$ cat src/rtl/ahb_refill_master_pkg.sv
// Shared bus encodings and FSM state type for the I-cache refill master.
package ahb_refill_master_pkg;

   typedef enum logic [1:0] {
      TRANS_IDLE   = 2'b00,
      TRANS_BUSY   = 2'b01,
      TRANS_NONSEQ = 2'b10,
      TRANS_SEQ    = 2'b11
   } trans_types_e;

   localparam logic [2:0] HBURST_SINGLE = 3'b000;
   localparam logic [2:0] HBURST_WRAP4  = 3'b010;
   localparam logic [2:0] HSIZE_WORD    = 3'b010;
   localparam logic       HRESP_OKAY    = 1'b0;
   localparam logic       HRESP_ERROR   = 1'b1;

   typedef enum logic [2:0] {
      StIdle,
      StAddr,
      StBurst,
      StDrain,
      StDone
   } refill_state_e;

   // 2-bit add gives the WRAP4 word index for free
   function automatic logic [1:0] wrap_slot(input logic [1:0] w0, input logic [1:0] cnt);
      return w0 + cnt;
   endfunction

endpackage

$ cat src/rtl/ahb_refill_master_wrap_addr_gen.sv
// WRAP4 index generator: next beat address for the address phase and the
// line slot for the beat currently in its data phase.
module ahb_refill_master_wrap_addr_gen
   import ahb_refill_master_pkg::*;
#(
   parameter int unsigned ADDR_W = 32
) (
   input  logic [ADDR_W-5:0] base_i,
   input  logic [1:0]        w0_i,
   input  logic [1:0]        acnt_i,
   input  logic [1:0]        dcnt_i,
   output logic [ADDR_W-1:0] haddr_o,
   output logic [1:0]        slot_o
);

   assign haddr_o = {base_i, wrap_slot(w0_i, acnt_i), 2'b00};
   assign slot_o  = wrap_slot(w0_i, dcnt_i);

endmodule

$ cat src/rtl/ahb_refill_master.sv
// AHB-Lite read master issuing one WRAP4 burst per I-cache miss, returning the
// critical word early and the whole address-ordered line at the end.
module ahb_refill_master
   import ahb_refill_master_pkg::*;
#(
   parameter int unsigned ADDR_W = 32,
   parameter int unsigned DATA_W = 32,
   parameter int unsigned BEATS  = 4
) (
   input  logic                    clk,
   input  logic                    rst,
   input  logic                    req_valid,
   input  logic [ADDR_W-1:0]       req_addr,
   output logic                    req_ready,
   output logic [ADDR_W-1:0]       haddr,
   output logic [1:0]              htrans,
   output logic                    hwrite,
   output logic [2:0]              hsize,
   output logic [2:0]              hburst,
   input  logic [DATA_W-1:0]       hrdata,
   input  logic                    hready,
   input  logic                    hresp,
   output logic                    crit_valid,
   output logic [DATA_W-1:0]       crit_data,
   output logic                    line_valid,
   output logic [ADDR_W-1:0]       line_addr,
   output logic [BEATS*DATA_W-1:0] line_data,
   output logic                    line_err
);

   refill_state_e             state_q, state_d;
   logic [ADDR_W-5:0]         base_q, base_d;
   logic [1:0]                w0_q, w0_d;
   logic [1:0]                acnt_q, acnt_d;
   logic [1:0]                dcnt_q, dcnt_d;
   logic                      err_q, err_d;
   logic                      req_ready_q, req_ready_d;
   trans_types_e              htrans_q, htrans_d;
   logic [ADDR_W-1:0]         haddr_q, haddr_d;
   logic [2:0]                hburst_q, hburst_d;
   logic                      crit_valid_q, crit_valid_d;
   logic [DATA_W-1:0]         crit_data_q, crit_data_d;
   logic                      line_valid_q, line_valid_d;
   logic [ADDR_W-1:0]         line_addr_q, line_addr_d;
   logic [BEATS*DATA_W-1:0]   line_data_q, line_data_d;
   logic                      line_err_q, line_err_d;

   logic [1:0]        acnt_inc;
   logic [ADDR_W-1:0] next_haddr;
   logic [1:0]        cap_slot;
   logic              err_cycle;
   logic              unused_req_lsbs;

   assign acnt_inc        = acnt_q + 2'd1;
   assign unused_req_lsbs = ^req_addr[1:0];

   ahb_refill_master_wrap_addr_gen #(
      .ADDR_W (ADDR_W)
   ) u_wrap_addr_gen (
      .base_i  (base_q),
      .w0_i    (w0_q),
      .acnt_i  (acnt_inc),
      .dcnt_i  (dcnt_q),
      .haddr_o (next_haddr),
      .slot_o  (cap_slot)
   );

   // First ERROR cycle: a data phase is open and the slave stalls with ERROR
   assign err_cycle = (state_q == StBurst || state_q == StDrain) && !err_q &&
                      (hresp == HRESP_ERROR) && !hready;

   always_comb begin
      state_d      = state_q;
      base_d       = base_q;
      w0_d         = w0_q;
      acnt_d       = acnt_q;
      dcnt_d       = dcnt_q;
      err_d        = err_q;
      req_ready_d  = req_ready_q;
      htrans_d     = htrans_q;
      haddr_d      = haddr_q;
      hburst_d     = hburst_q;
      crit_valid_d = 1'b0;
      crit_data_d  = crit_data_q;
      line_valid_d = 1'b0;
      line_addr_d  = line_addr_q;
      line_data_d  = line_data_q;
      line_err_d   = 1'b0;

      unique case (state_q)
         StIdle: begin
            if (req_valid) begin
               state_d     = StAddr;
               base_d      = req_addr[ADDR_W-1:4];
               w0_d        = req_addr[3:2];
               acnt_d      = 2'd0;
               dcnt_d      = 2'd0;
               err_d       = 1'b0;
               req_ready_d = 1'b0;
               htrans_d    = TRANS_NONSEQ;
               haddr_d     = {req_addr[ADDR_W-1:2], 2'b00};
               hburst_d    = HBURST_WRAP4;
               line_addr_d = {req_addr[ADDR_W-1:4], 4'b0000};
            end
         end
         StAddr: begin
            if (hready) begin
               state_d  = StBurst;
               acnt_d   = acnt_inc;
               htrans_d = TRANS_SEQ;
               haddr_d  = next_haddr;
            end
         end
         StBurst: begin
            if (err_cycle) begin
               state_d  = StDrain;
               err_d    = 1'b1;
               htrans_d = TRANS_IDLE;
               hburst_d = HBURST_SINGLE;
            end else if (hready) begin
               line_data_d[32'(cap_slot) * DATA_W +: DATA_W] = hrdata;
               if (dcnt_q == 2'd0) begin
                  crit_valid_d = 1'b1;
                  crit_data_d  = hrdata;
               end
               dcnt_d = dcnt_q + 2'd1;
               if (acnt_q == 2'd3) begin
                  state_d  = StDrain;
                  htrans_d = TRANS_IDLE;
                  hburst_d = HBURST_SINGLE;
               end else begin
                  acnt_d  = acnt_inc;
                  haddr_d = next_haddr;
               end
            end
         end
         StDrain: begin
            if (err_cycle) begin
               err_d = 1'b1;
            end else if (hready) begin
               if (!err_q) begin
                  line_data_d[32'(cap_slot) * DATA_W +: DATA_W] = hrdata;
               end
               state_d      = StDone;
               line_valid_d = 1'b1;
               line_err_d   = err_q;
            end
         end
         StDone: begin
            state_d     = StIdle;
            req_ready_d = 1'b1;
         end
         default: begin
            state_d     = StIdle;
            req_ready_d = 1'b1;
            htrans_d    = TRANS_IDLE;
            hburst_d    = HBURST_SINGLE;
         end
      endcase
   end

   always_ff @(posedge clk or posedge rst) begin
      if (rst) begin
         state_q      <= StIdle;
         base_q       <= '0;
         w0_q         <= 2'd0;
         acnt_q       <= 2'd0;
         dcnt_q       <= 2'd0;
         err_q        <= 1'b0;
         req_ready_q  <= 1'b1;
         htrans_q     <= TRANS_IDLE;
         haddr_q      <= '0;
         hburst_q     <= HBURST_SINGLE;
         crit_valid_q <= 1'b0;
         crit_data_q  <= '0;
         line_valid_q <= 1'b0;
         line_addr_q  <= '0;
         line_data_q  <= '0;
         line_err_q   <= 1'b0;
      end else begin
         state_q      <= state_d;
         base_q       <= base_d;
         w0_q         <= w0_d;
         acnt_q       <= acnt_d;
         dcnt_q       <= dcnt_d;
         err_q        <= err_d;
         req_ready_q  <= req_ready_d;
         htrans_q     <= htrans_d;
         haddr_q      <= haddr_d;
         hburst_q     <= hburst_d;
         crit_valid_q <= crit_valid_d;
         crit_data_q  <= crit_data_d;
         line_valid_q <= line_valid_d;
         line_addr_q  <= line_addr_d;
         line_data_q  <= line_data_d;
         line_err_q   <= line_err_d;
      end
   end

   assign req_ready  = req_ready_q;
   assign haddr      = haddr_q;
   assign htrans     = err_cycle ? TRANS_IDLE : htrans_q;
   assign hwrite     = 1'b0;
   assign hsize      = HSIZE_WORD;
   assign hburst     = hburst_q;
   assign crit_valid = crit_valid_q;
   assign crit_data  = crit_data_q;
   assign line_valid = line_valid_q;
   assign line_addr  = line_addr_q;
   assign line_data  = line_data_q;
   assign line_err   = line_err_q;

endmodule

$ cat config.mk
export PLATFORM = ihp-sg13g2
export DESIGN_NAME = ahb_refill_master
export DESIGN_NICKNAME = d
export VERILOG_FILES = /design/src/rtl/ahb_refill_master_pkg.sv /design/src/rtl/ahb_refill_master_wrap_addr_gen.sv /design/src/rtl/ahb_refill_master.sv
export SDC_FILE = /design/constraint.sdc
export NUM_CORES = 1
export LEC_CHECK = 0
export BUFFER_PORTS_ARGS = -buffer_cell sg13g2_buf_2
export CORE_MARGIN = 20
export CORE_UTILIZATION = 45
export CTS_CLUSTER_SIZE = 5
export DETAILED_ROUTE_END_ITERATION = 8
export GPL_TIMING_DRIVEN = 0
export PLACE_DENSITY = 0.71
export SYNTH_ARGS = -nofsm -noshare
export SYNTH_HDL_FRONTEND = slang
export SYNTH_SLANG_ARGS = --single-unit
$ cat constraint.sdc
create_clock -name clk -period 8.6 [get_ports clk]
set_input_delay 0.43 -clock clk [delete_from_list [all_inputs] [get_ports clk]]
set_output_delay 0.43 -clock clk [all_outputs]
set_load 0.01 [all_outputs]
# Word level (Yosys, flattened, before mapping)
# Index checks and enable logic that the tools add are counted.
# word_totals
regBits	239
input_bits	69
output_inout_bits	237
wordCells	124
# op_classes
addsub	5
n_eq_ne	16
shifts	2
muxes	56
bitwise_logic	4
reduce_logical	26
# ops
operator	count
2-to-1 mux 128 bit	5
one-hot mux 128 bit (2 select lines)	1
2-to-1 mux 32 bit	5
bitwise mux 128 bit	1
variable shift 32 x 34 -> 128 bit (first input constant)	1
variable part select 32 x 34 -> 128 bit	1
one-hot mux 32 bit (3 select lines)	1
negator 7 -> 34 bit	1
2-to-1 mux 3 bit	11
2-to-1 mux 2 bit	13
AND reduction 6 bit	3
inequality test 2 bit (second input constant)	8
2-to-1 mux 1 bit	12
one-hot mux 3 bit (4 select lines)	1
AND reduction 4 bit	3
one-hot mux 3 bit (3 select lines)	1
one-hot mux 2 bit (4 select lines)	1
equality test 3 x 2 -> 1 bit (second input constant)	2
one-hot mux 2 bit (3 select lines)	1
nonzero test 2 bit	3
OR reduction 3 bit	2
AND reduction 5 bit	1
adder 2 x 1 -> 2 bit (second input constant)	2
adder 2 bit	2
other kinds (18)	27

# Depth between registers and ports, before layout
# Gate-level depths: netlist of the first run.
# depth
depth_word	8
ltp_mapped	7
depth_no_buf	4

# Cells and area by module
# Synthesis of the first run repeated with hierarchy kept, for this count alone.
# hier_totals
cells_unflattened	720
area_unflattened_um2	17817.3
# modules_own_cells
module	instances	cells_each	area_each_um2	seq_area_each_um2
ahb_refill_master	1	681	17490.7	11610.3
ahb_refill_master_wrap_addr_gen	1	39	326.6	0.0

# Least setup slack after synthesis of the first run
# Ideal clock, no wire load.
# synth_path
path_type	input port to flip-flop
startpoint	input hready
endpoint	register haddr_q[10] (netlist: haddr[10])
setup_time_ps	122
t_arrival_ps	1234
t_required_ps	8478
path_slack_ps	7244
path_stages	7
path_buffers	3
cell_sequence	buf_4 and2_1 a221oi_1 or2_1 buf_8 buf_8 mux2_1
# synth_between
elab_chain_cells	4
elab_cells_between_ends	6
classes_between	eq/ne: 3; reduce/logical: 3
# synth_lines
item	line	rtl
start: declaration	ahb_refill_master.sv:21	input logic hready,
zero test 1 bit	ahb_refill_master.sv:70	(hresp == HRESP_ERROR) && !hready;
logical AND 1 bit	ahb_refill_master.sv:70	
inequality test 2 bit (no source line)	-	
AND reduction 6 bit (no source line) *	-	
end signal: assignment	ahb_refill_master.sv:189	haddr_q <= haddr_d;
end: declaration	ahb_refill_master.sv:39	logic [ADDR_W-1:0] haddr_q, haddr_d;
# Every way passes the cells marked *; elsewhere a longest branch is shown, timed or not.
# A chain may end at the register's enable or synchronous reset.

# Worst setup path after layout of the first run
# layout_path
startpoint	register state_q[1]
endpoint	register haddr_q[10] (netlist: haddr[10])
# layout_between
elab_chain_cells	7
elab_cells_between_ends	16
classes_between	eq/ne: 8; mux: 1; reduce/logical: 7
# layout_lines
item	line	rtl
start: declaration	ahb_refill_master.sv:31	refill_state_e state_q, state_d;
start signal: assignment	ahb_refill_master.sv:164	state_q <= StIdle;
start signal: assignment	ahb_refill_master.sv:181	state_q <= state_d;
equality test 3 x 2 -> 1 bit (on tied branches)	ahb_refill_master.sv:69, ahb_refill_master.sv:90	
logical OR 1 bit	ahb_refill_master.sv:69	assign err_cycle = (state_q == StBurst || state_q == StDrain) && !err_q &&
logical AND 1 bit (2 in series)	ahb_refill_master.sv:69	
logical AND 1 bit	ahb_refill_master.sv:70	
inequality test 2 bit (no source line)	-	
AND reduction 6 bit (no source line)	-	
# Several ways; a longest one is shown, not always the timed one.

==> flow_metrics.tcl, run 1 <==
set metrics [dict create \
    postSynthCellCount 632 \
    vias 6289 \
    well_tap_count 0 \
    antenna_found_initial 0 \
    die_y_um 238.3 \
    p_per_area_mw_per_mm2 221.7 \
    first_global_vias 7050 \
    critical_path.max_fanout 8 \
    ys_ff_latch 235 \
    wl_metal4_um 169 \
    critPathKind "flop to flop" \
    setup_ws_ps 6680 \
    min_period_ps 1920 \
    cp_data_required_time_ps 8790 \
    drt_wl_total_um 39600 \
    syn_avg_cell_area_um2 27.99 \
    drt_iter0_markers 278 \
    tightest_slew_ps 351.1 \
    die_area_mm2 0.05676 \
    insertion_delay_ps 310 \
    drt-pass1-iter-count 4 \
    initial_core_util_pct 46.39 \
    nets 1132 \
    status "finished, final reports clean" \
    metal3_usage_pct 16.40 \
    grtUsageTotal_pct 8.978 \
    num_rows 51 \
    crit_arrival_ps 2110 \
    cts_resized 0 \
    grt_start_max_net_pins 9 \
    clk_path_buf_depth 3 \
    grt_util_metal4_pct 0 \
    place_worst_setup_slack_ps 6686 \
    h-tree-depth 3 \
    clkSinkCount 235 \
    grt_pass1_wl_um 57590 \
    slew_violations 0 \
    ant_nets 0 \
    hpwl_um 31040 \
    rsz0062_at_grt "no" \
    max_slew_margin_pct 86.00 \
    coreArea_mm2 0.03812 \
    p_leak_uw 1.150 \
    viasPerCell 5.922 \
    fill_cells 1770 \
    wl_per_cell_um 37.29 \
    grtUsagemetal2_pct 19.78 \
    yosys_warnings 1 \
    synthToLayoutAreaGrowth_pct 31.79 \
    multi_input_area_mm2 0.005400 \
    drv_cap 0 \
    fp.dieW_um 238.3 \
    cts_made_buffers 56 \
    finClkSkew_ps 3.302 \
    start_kind "flop" \
    post-route-util_pct 61.14 \
    cts_tree "done" \
    power_uw 5167 \
    grt.overflow.total 0 \
    rrSetupSlack_ps 6680 \
    ctsHoldBuffers 0 \
    gp_congestion 0.6137 \
    critPathCaptureType "flop" \
    drcViolationCount 0 \
    metal2Wirelength_um 18960 \
    vdd_drop_max_mv 2.746 \
    hp-class "flop to flop" \
    synth_cell_types 34 \
    busiest_layer "Metal2" \
    max_freq_ghz 0.5209 \
    fin_crit_sh_pct 22.32 \
    io_buffers 290 \
    clk_pin_slew_ps 20 \
    syn_area_mm2 0.01769 \
    final_layout_size_suffix_gt1_share_pct 36.63 \
    setup_tns_ps 0 \
    ys_seq_area_share_pct 65.09 \
    wl_metal3_um 20460 \
    synthFlopType "dfrbpq_1" \
    clockRootBuffer "buf_8" \
    cts_setup_buffers 0 \
    setup_viol 0 \
    diodes 0 \
    io_pins 306 \
    ff_latch_area_mm2 0.01151 \
    drv_fanout 0 \
    finalHoldViolCount 0 \
]
[final cells by class]
cell class	count	share of cell area [%]
Sequential cell	235	49.39
Multi-Input combinational cell	336	23.16
Timing Repair Buffer	363	13.56
Clock buffer	57	10.25
Buffer	49	3.020
Tie cell	12	0.3736
Inverter	10	0.2413
[worst paths after layout]
path,from,end,depth (start not counted)
max,state_q[1],haddr[10],10
min,req_ready,req_ready,2
max reg2reg,state_q[1],haddr[10],10
min reg2reg,req_ready,req_ready,2
max in group asynchronous,rst,base_q[27],7
min in group asynchronous,rst,line_data[94],4
[worst max-delay path, cell delays in order, from the launching register on]
cell and delay (ps):
dfrbpq_1 210, buf_16 90, buf_1 150, xnor2_1 170, or2_1 120, buf_4 110
buf_1 230, buf_2 170, buf_1 220, mux2_1 210, mux2_1 110
[cells in the mapped netlist (2+ instances only)]
library cell,number,area [um2]
a21o_1,5,63.50
a21oi_1,2,18.14
a22oi_1,4,43.39
and2_1,5,45.36
buf_1,13,94.35
buf_16,2,90.72
buf_2,12,108.9
buf_4,12,174.2
buf_8,10,235.9
dfrbpq_1,235,11510
inv_1,9,48.99
mux2_1,249,4518
mux2_2,2,39.92
nand2_1,9,65.32
nand2b_1,4,36.29
nand3_1,2,18.14
nand4_1,2,21.77
nor2_1,12,87.09
nor2_2,2,21.77
nor2b_1,3,27.22
nor3_1,7,63.50
nor4_1,4,43.55
o21ai_1,8,72.58
or2_1,2,18.14
or3_1,2,25.40
xnor2_1,5,72.58
xor2_1,3,43.55
[flip-flops by register name, indices dropped and copies added, names as in the netlist, 2 cells and up]
register   count
acnt_q         2
base_q        28
crit_data     32
dcnt_q         2
haddr         30
htrans_q       2
line_data    128
state_q        3
w0_q           2
[power by group]
| part | internal [uW] | total, uW | switching, uW |
|---|---|---|---|
| logic | 856 | 1490 | 636 |
| clock network | 881 | 1250 | 369 |
| registers | 2230 | 2420 | 194 |
[routing by layer]
| metal | up-vias | part of all wire (%) |
|---|---|---|
| Metal3 | 41 | 52 |
| Metal1 | 3273 | - |
| Metal2 | 2975 | 48 |
| Metal4 | 0 | 0.43 |
| Metal5 | - | 0 |
[logic make-up (layout without fill, tap and decap cells)]
family / Yosys count / count (layout) / synth area share, %
AOI/OAI and AO/OA: 20 / 20 / 1.199
xor gates and xnor gates: 8 / 8 / 0.6566
buffers and inverters: 59 / 479 / 4.298
DFF: 235 / 235 / 65.09
and+or+nand+nor: 57 / 57 / 2.903
muxes: 251 / 251 / 25.77
other: 2 / 12 / 0.08207
[per-stage QoR]
step | cells | instance area (um2) | hold slack (ps)
6_report | 1062 | 23310 | 304.4
5_1_grt | 1062 | 23310 | 288.2
4_1_cts | 1062 | 23310 | 295.8
3_5_place_dp | 1005 | 20920 | 299.0
3_3_place_gp | 932 | 20390 | 284.4
2_1_floorplan | 642 | 17760 | 275.3
[placed cells by master, fill, tap and decap left out, types with 3 or more instances in the layout]
cell / Yosys / final
nand2_1: 9 / 9
inv_1: 9 / 9
tielo: 1 / 11
mux2_1: 249 / 249
xnor2_1: 5 / 5
buf_8: 10 / 19
nor2_1: 12 / 12
nand2b_1: 4 / 4
a22oi_1: 4 / 4
nor2b_1: 3 / 3
dfrbpq_1: 235 / 235
buf_16: 2 / 50
xor2_1: 3 / 3
nor3_1: 7 / 7
a21o_1: 5 / 5
and2_1: 5 / 5
buf_4: 12 / 12
buf_2: 12 / 302
o21ai_1: 8 / 8
buf_1: 13 / 86
nor4_1: 4 / 4
Note: power is estimated with default switching activity, not from simulation.
==> run 2: changes to the inputs <==
--- a/config.mk
+++ b/config.mk
@@ -11,7 +11,7 @@
 export CTS_CLUSTER_SIZE = 5
 export DETAILED_ROUTE_END_ITERATION = 8
 export GPL_TIMING_DRIVEN = 0
-export PLACE_DENSITY = 0.71
+export PLACE_DENSITY = 0.74
 export SYNTH_ARGS = -nofsm -noshare
 export SYNTH_HDL_FRONTEND = slang
 export SYNTH_SLANG_ARGS = --single-unit
==> constraint.sdc (replaced) <==
create_clock -name clk -period 1.76 [get_ports clk]
set_input_delay 0.088 -clock clk [delete_from_list [all_inputs] [get_ports clk]]
set_output_delay 0.088 -clock clk [all_outputs]
set_load 0.01 [all_outputs]
==> run 2 against run 1 <==
  * Hold slack worse by 290 ps
  * Maximum frequency up 14%
  * First-iteration DRC count up 13%
  * Via count up 7.4%
  * Highest routed layer unchanged
==> flow_metrics.tcl, run 2 (synthesis results as in run 1) <==
set metrics [dict create \
    status "finished, final reports clean" \
    most-common-layout-cells "buf_2 (308), mux2_1 (249), dfrbpq_1 (235)" \
    start_kind "flop" \
    coreArea_mm2 0.03812 \
    fin_crit_sh_pct 95.34 \
    wl_per_cell_um 36.66 \
    critical_path.max_fanout 8 \
    hpwl_um 31530 \
    grtUsageTotal_pct 9.329 \
    clk_path_buf_depth 3 \
    vias 6757 \
    rsz0062_at_grt "no" \
    nets 1198 \
    critPathCaptureType "flop" \
    setup_viol 0 \
    first_global_vias 7421 \
    insertion_delay_ps 320 \
    gp_congestion 0.6065 \
    io_pins 306 \
    finalHoldViolCount 0 \
    drt_wl_total_um 41350 \
    num_rows 51 \
    drcViolationCount 0 \
    diodes 0 \
    largest_reg_flops 128 \
    setup_tns_ps 0 \
    crit_arrival_ps 1870 \
    well_tap_count 0 \
    ant_nets 0 \
    clockRootBuffer "buf_8" \
    grt_start_max_net_pins 9 \
    initial_core_util_pct 46.39 \
    p_per_area_mw_per_mm2 1045 \
    power_uw 25490 \
    drt-pass1-iter-count 4 \
    antenna_found_initial 0 \
    die_area_mm2 0.05676 \
    hp-class "primary input to flop" \
    max_freq_ghz 0.5960 \
    p_leak_uw 1.117 \
    rrSetupSlack_ps 80 \
    drv_cap 0 \
    drt_iter0_markers 314 \
    cts_tree "done" \
    h-tree-depth 3 \
    final_layout_size_suffix_gt1_share_pct 35.28 \
    clkSinkCount 235 \
    grt_pass1_wl_um 60290 \
    drv_fanout 0 \
    clk_pin_slew_ps 20 \
    viasPerCell 5.990 \
    synthToLayoutAreaGrowth_pct 37.91 \
    critPathKind "flop to flop" \
    min_period_ps 1678 \
    layout_commonest_cell "buf_2" \
    cp_data_required_time_ps 1950 \
    slew_violations 0 \
    tightest_slew_ps 361.9 \
    grt.overflow.total 0 \
    finClkSkew_ps 6.199 \
    fp.dieW_um 238.3 \
    io_buffers 290 \
    vdd_drop_max_mv 19.99 \
    cts_made_buffers 56 \
    max_slew_margin_pct 85.57 \
    die_y_um 238.3 \
]
## run 2: final timing paths
path	startpoint	end	depth (start not counted)
setup / recovery	state_q[1]	line_data[105]	9
hold / removal	hrdata[30]	line_data[30]	2
setup reg to reg	state_q[1]	line_data[105]	9
hold reg to reg	crit_data[25]	crit_data[25]	1
max in group asynchronous	rst	base_q[6]	7
min in group asynchronous	rst	line_data[58]	4
## run 2: layout make-up
cell class	instances	area, um2
Fill cell	1641	13730
Buffer	49	704.0
Clock buffer	57	2390
Timing Repair Buffer	429	4237
Inverter	10	61.69
Sequential cell	235	11510
Multi-Input combinational cell	336	5400
Tie cell	12	87.09
## run 2: repair_timing
action / in CTS / in global routing
hold buffers: 58 / 3
endpoints found under the hold margin: 131 / 7
resized for setup: 3 / 3
setup buffers: 4 / 3
pin swaps: 2 / 2
setup endpoints to repair: 64 / 74
## run 2: worst max-delay path, stage by stage (launching register included)
cell and delay (ps):
dfrbpq_1 210, buf_16 90, buf_2 120, nor2b_2 160, nand4_1 210, nor2_2 110, buf_8 100, buf_8 80
buf_1 250, mux2_1 230
## run 2: where the power goes
part           internal (uW)  total (uW)  switching (uW)
Sequential             10900       11900            1000
Clock                   4300        6120            1810
Combinational           4310        7470            3170
## run 2: metal layers
| metal | vias up | global-route usage, % | wire length [um] |
|---|---|---|---|
| Metal5 | - | 0 | 0 |
| Metal4 | 0 | 0.1445 | 517 |
| Metal3 | 88 | 16.43 | 20280 |
| Metal2 | 3277 | 21.21 | 20560 |
| Metal1 | 3392 | - | - |
## run 2: metrics by stage
step / utilization (%) / worst slack (ps) / std cells / area, um2 / hold slack, ps
5_1_grt: 63.98 / 9.030 / 1128 / 24390 / 5.161
6_report: 63.98 / 82.07 / 1128 / 24390 / 17.06
3_5_place_dp: 54.85 / -163.2 / 1003 / 20910 / 291.0
2_1_floorplan: - / 430.3 / 642 / 17760 / 217.1
3_3_place_gp: 53.50 / -121.6 / 932 / 20400 / 285.5
4_1_cts: 63.78 / 6.497 / 1122 / 24310 / 1.144
==> run 3: changes to the inputs <==
--- a/config.mk
+++ b/config.mk
@@ -5,13 +5,14 @@
 export SDC_FILE = /design/constraint.sdc
 export NUM_CORES = 1
 export LEC_CHECK = 0
+export ABC_AREA = 1
 export BUFFER_PORTS_ARGS = -buffer_cell sg13g2_buf_2
 export CORE_MARGIN = 20
 export CORE_UTILIZATION = 45
 export CTS_CLUSTER_SIZE = 5
 export DETAILED_ROUTE_END_ITERATION = 8
 export GPL_TIMING_DRIVEN = 0
-export PLACE_DENSITY = 0.74
+export PLACE_DENSITY = 0.76
 export SYNTH_ARGS = -nofsm -noshare
 export SYNTH_HDL_FRONTEND = slang
 export SYNTH_SLANG_ARGS = --single-unit
==> run 3 against run 2 <==
  * Synthesized cell count increased by 53%
  * Clock-buffer cell count unchanged
  * Final cell count increased by 28%
  * Register-to-register slack improved by 40 ps
  * Clock power about the same
  * First-iteration DRC count increased by 52%
  * Sequential power decreased by 3%
  * Sequential share of layout area increased by 0.14 points
  * Combinational power decreased by 7.1%
  * Sequential cell count unchanged
  * Non-clock buffer count increased by 8
  * Critical path type unchanged
  * Critical endpoint is now line_data[63]
  * Largest cell class unchanged
  * Highest routed layer unchanged
==> flow_metrics.tcl, run 3 <==
set metrics [dict create \
    hp-start "hrdata[5]" \
    fp.dieW_um 240.0 \
    wl_metal4_um 1707 \
    path_common_cell "buf_1" \
    setup_viol 0 \
    critPathCaptureType "flop" \
    die_area_mm2 0.05762 \
    synth_cell_types 30 \
    h-tree-depth 3 \
    p_leak_uw 1.160 \
    vias 8740 \
    clkSinkCount 235 \
    rsz0062_at_grt "no" \
    insertion_delay_ps 310 \
    viasPerCell 6.036 \
    p_per_area_mw_per_mm2 1011 \
    synth_common_cells "dfrbpq_1 (235), nand2_1 (210), o21ai_1 (193)" \
    cp_data_required_time_ps 1930 \
    drcViolationCount 0 \
    finalHoldViolCount 0 \
    final_layout_size_suffix_gt1_share_pct 30.39 \
    io_pins 306 \
    hp-class "primary input to flop" \
    fin_hold_ws_ps 40.20 \
    clockRootBuffer "buf_8" \
    metal2Wirelength_um 25140 \
    switching_share_pct 27.31 \
    stdcell_count 1448 \
    hold_path_depth 3 \
    dpl.cell_count 1360 \
    synthTopCellsByArea "dfrbpq_1 (64%), o21ai_1 (9.7%), nand2_1 (8.5%)" \
    p_int_uw 17870 \
    first_global_vias 8970 \
    ff_latch_area_mm2 0.01151 \
    well_tap_count 0 \
    max_freq_ghz 0.6094 \
    clockPowerShare_pct 25.0 \
    power_uw 24580 \
    die_y_um 240.0 \
    tightest_slew_ps 296.8 \
    syn_area_mm2 0.01801 \
    drt-pass1-iter-count 4 \
    multi_input_area_mm2 0.004928 \
    critPathKind "flop to flop" \
    cts_tree "done" \
    fill_cells 1864 \
    min_period_ps 1641 \
    path_buf_inv 5 \
    regToRegEndpoint "line_data[63]" \
    pwr-share-seq_pct 46.7 \
    comb_power_share_pct 28.2 \
    r2r-start "state_q[1]" \
    vdd_drop_max_mv 17.16 \
    drt_iter0_markers 476 \
    grtUsageTotal_pct 11.05 \
    initial_core_util_pct 45.88 \
    antenna_found_initial 0 \
    num_rows 52 \
    gp_congestion 0.6089 \
    worstHoldEndpoint "crit_data[5]" \
    coreArea_mm2 0.03925 \
    ant_nets 0 \
    design_area_mm2 0.02432 \
    synth_area_leader_cell "dfrbpq_1" \
    grt_start_max_net_pins 9 \
    cts_made_buffers 56 \
    largest_reg_flops 128 \
    nets 1518 \
    grt.overflow.total 0 \
    clk_path_buf_depth 3 \
    path_cells "inv_2 > nor2_2 > nand2_2 > a21oi_2 > nand3_1 > buf_4 > buf_1 > buf_2 > buf_1 > o21ai_1" \
    critical_path.max_fanout 8 \
    status "finished, final reports clean" \
    p_sw_uw 6713 \
    grt_pass1_wl_um 72400 \
    max_slew_margin_pct 88.16 \
    synth.most_common_cell "dfrbpq_1" \
    layout_commonest_cell "buf_2" \
    drv_fanout 0 \
    io_buffers 291 \
    start_kind "flop" \
    wl_per_cell_um 34.38 \
    drv_cap 0 \
    synthFlopType "dfrbpq_1" \
    diodes 0 \
    ys_seq_area_share_pct 63.94 \
    cp_top_family "buffers and inverters" \
    rrSetupSlack_ps 120 \
    finClkSkew_ps 7.934 \
    postPlaceCellArea_mm2 0.02141 \
    post-route-util_pct 61.96 \
    clk_pin_slew_ps 20 \
    syn_avg_cell_area_um2 18.68 \
    yosysTopAreaCellShare_pct 63.94 \
    most-common-layout-cells "buf_2 (306), dfrbpq_1 (235), nand2_1 (210)" \
    hpwl_um 38090 \
    ys_ff_latch 235 \
    wl_metal3_um 22940 \
    crit_path_top_delay_cell "dfrbpq_1" \
    slew_violations 0 \
    crit_arrival_ps 1810 \
    drt_wl_total_um 49790 \
    r2r_cells 10 \
    fin_crit_sh_pct 93.23 \
    yosys_warnings 1 \
    postSynthCellCount 964 \
    synthToLayoutAreaGrowth_pct 35.07 \
    max_stage_delay_ps 230 \
]
run 3: worst max-delay path by stage:
stage,start,end,slack (ps),depth (start not counted)
floorplan,rst,acnt_q[0],430,1
global placement,rst,line_data[54],-180,2
detailed placement,state_q[2],crit_data[12],-30,11
CTS,state_q[1],line_data[83],20,11
global route,state_q[1],line_data[83],7,11
finish,state_q[1],line_data[63],120,10
run 3: routing by layer:
metal	up-vias	track usage (%)	share of wire, %
Metal2	4223	27.04	50
Metal3	260	17.93	46
Metal5	-	0	0
Metal4	0	0.2337	3.4
Metal1	4257	-	-
run 3: per-stage QoR:
stage | TNS [ps] | setup slack, ps
CTS | 0 | 20.27
detailed placement | -217.5 | -28.53
finish | 0 | 119.1
global placement | -15610 | -183.1
global route | 0 | 7.490
floorplan | 0 | 430.3
run 3: worst reg2reg max path, stage by stage (launching register included):
cell      delay (ps)
dfrbpq_1         230
inv_2             70
nor2_2            80
nand2_2           80
a21oi_2          110
nand3_1          120
buf_4            120
buf_1            170
buf_2            160
buf_1            230
o21ai_1          140
run 3: cell type report:
| type | count | share of cell area (%) |
|---|---|---|
| buffer | 69 | 4.611 |
| clock buffer | 57 | 9.825 |
| inverter | 78 | 1.791 |
| multi-input combinational | 580 | 20.26 |
| sequential | 235 | 47.34 |
| tie | 12 | 0.3581 |
| timing repair buffer | 417 | 15.82 |
run 3: power groups by stage:
| stage | sequential [uW] | combinational (uW) | clock (uW) |
|---|---|---|---|
| 4_1_cts | 11500 | 6880 | 6160 |
| 6_report | 11500 | 6940 | 6150 |
| 5_1_grt | 11700 | 7510 | 6380 |
| 3_3_place_gp | 11400 | 6330 | 0 |
| 3_5_place_dp | 11500 | 6810 | 0 |
| 2_1_floorplan | 11800 | 3150 | 0 |
run 3: cells by family after synthesis:
kind of cell    synth area share, %
simple gates                  13.31
compound gates                13.65
flops                         63.94
buf+inv                       8.615
xor+xnor                     0.4031
other cells                 0.08061
run 3: what timing repair did:
| action | in CTS | in global routing |
|---|---|---|
| endpoints found under the setup margin | 16 | 65 |
| hold buffers | 31 | 0 |
| setup buffers | 0 | 0 |
| gates resized for setup | 1 | 5 |
| hold endpoints to repair | 32 | 0 |
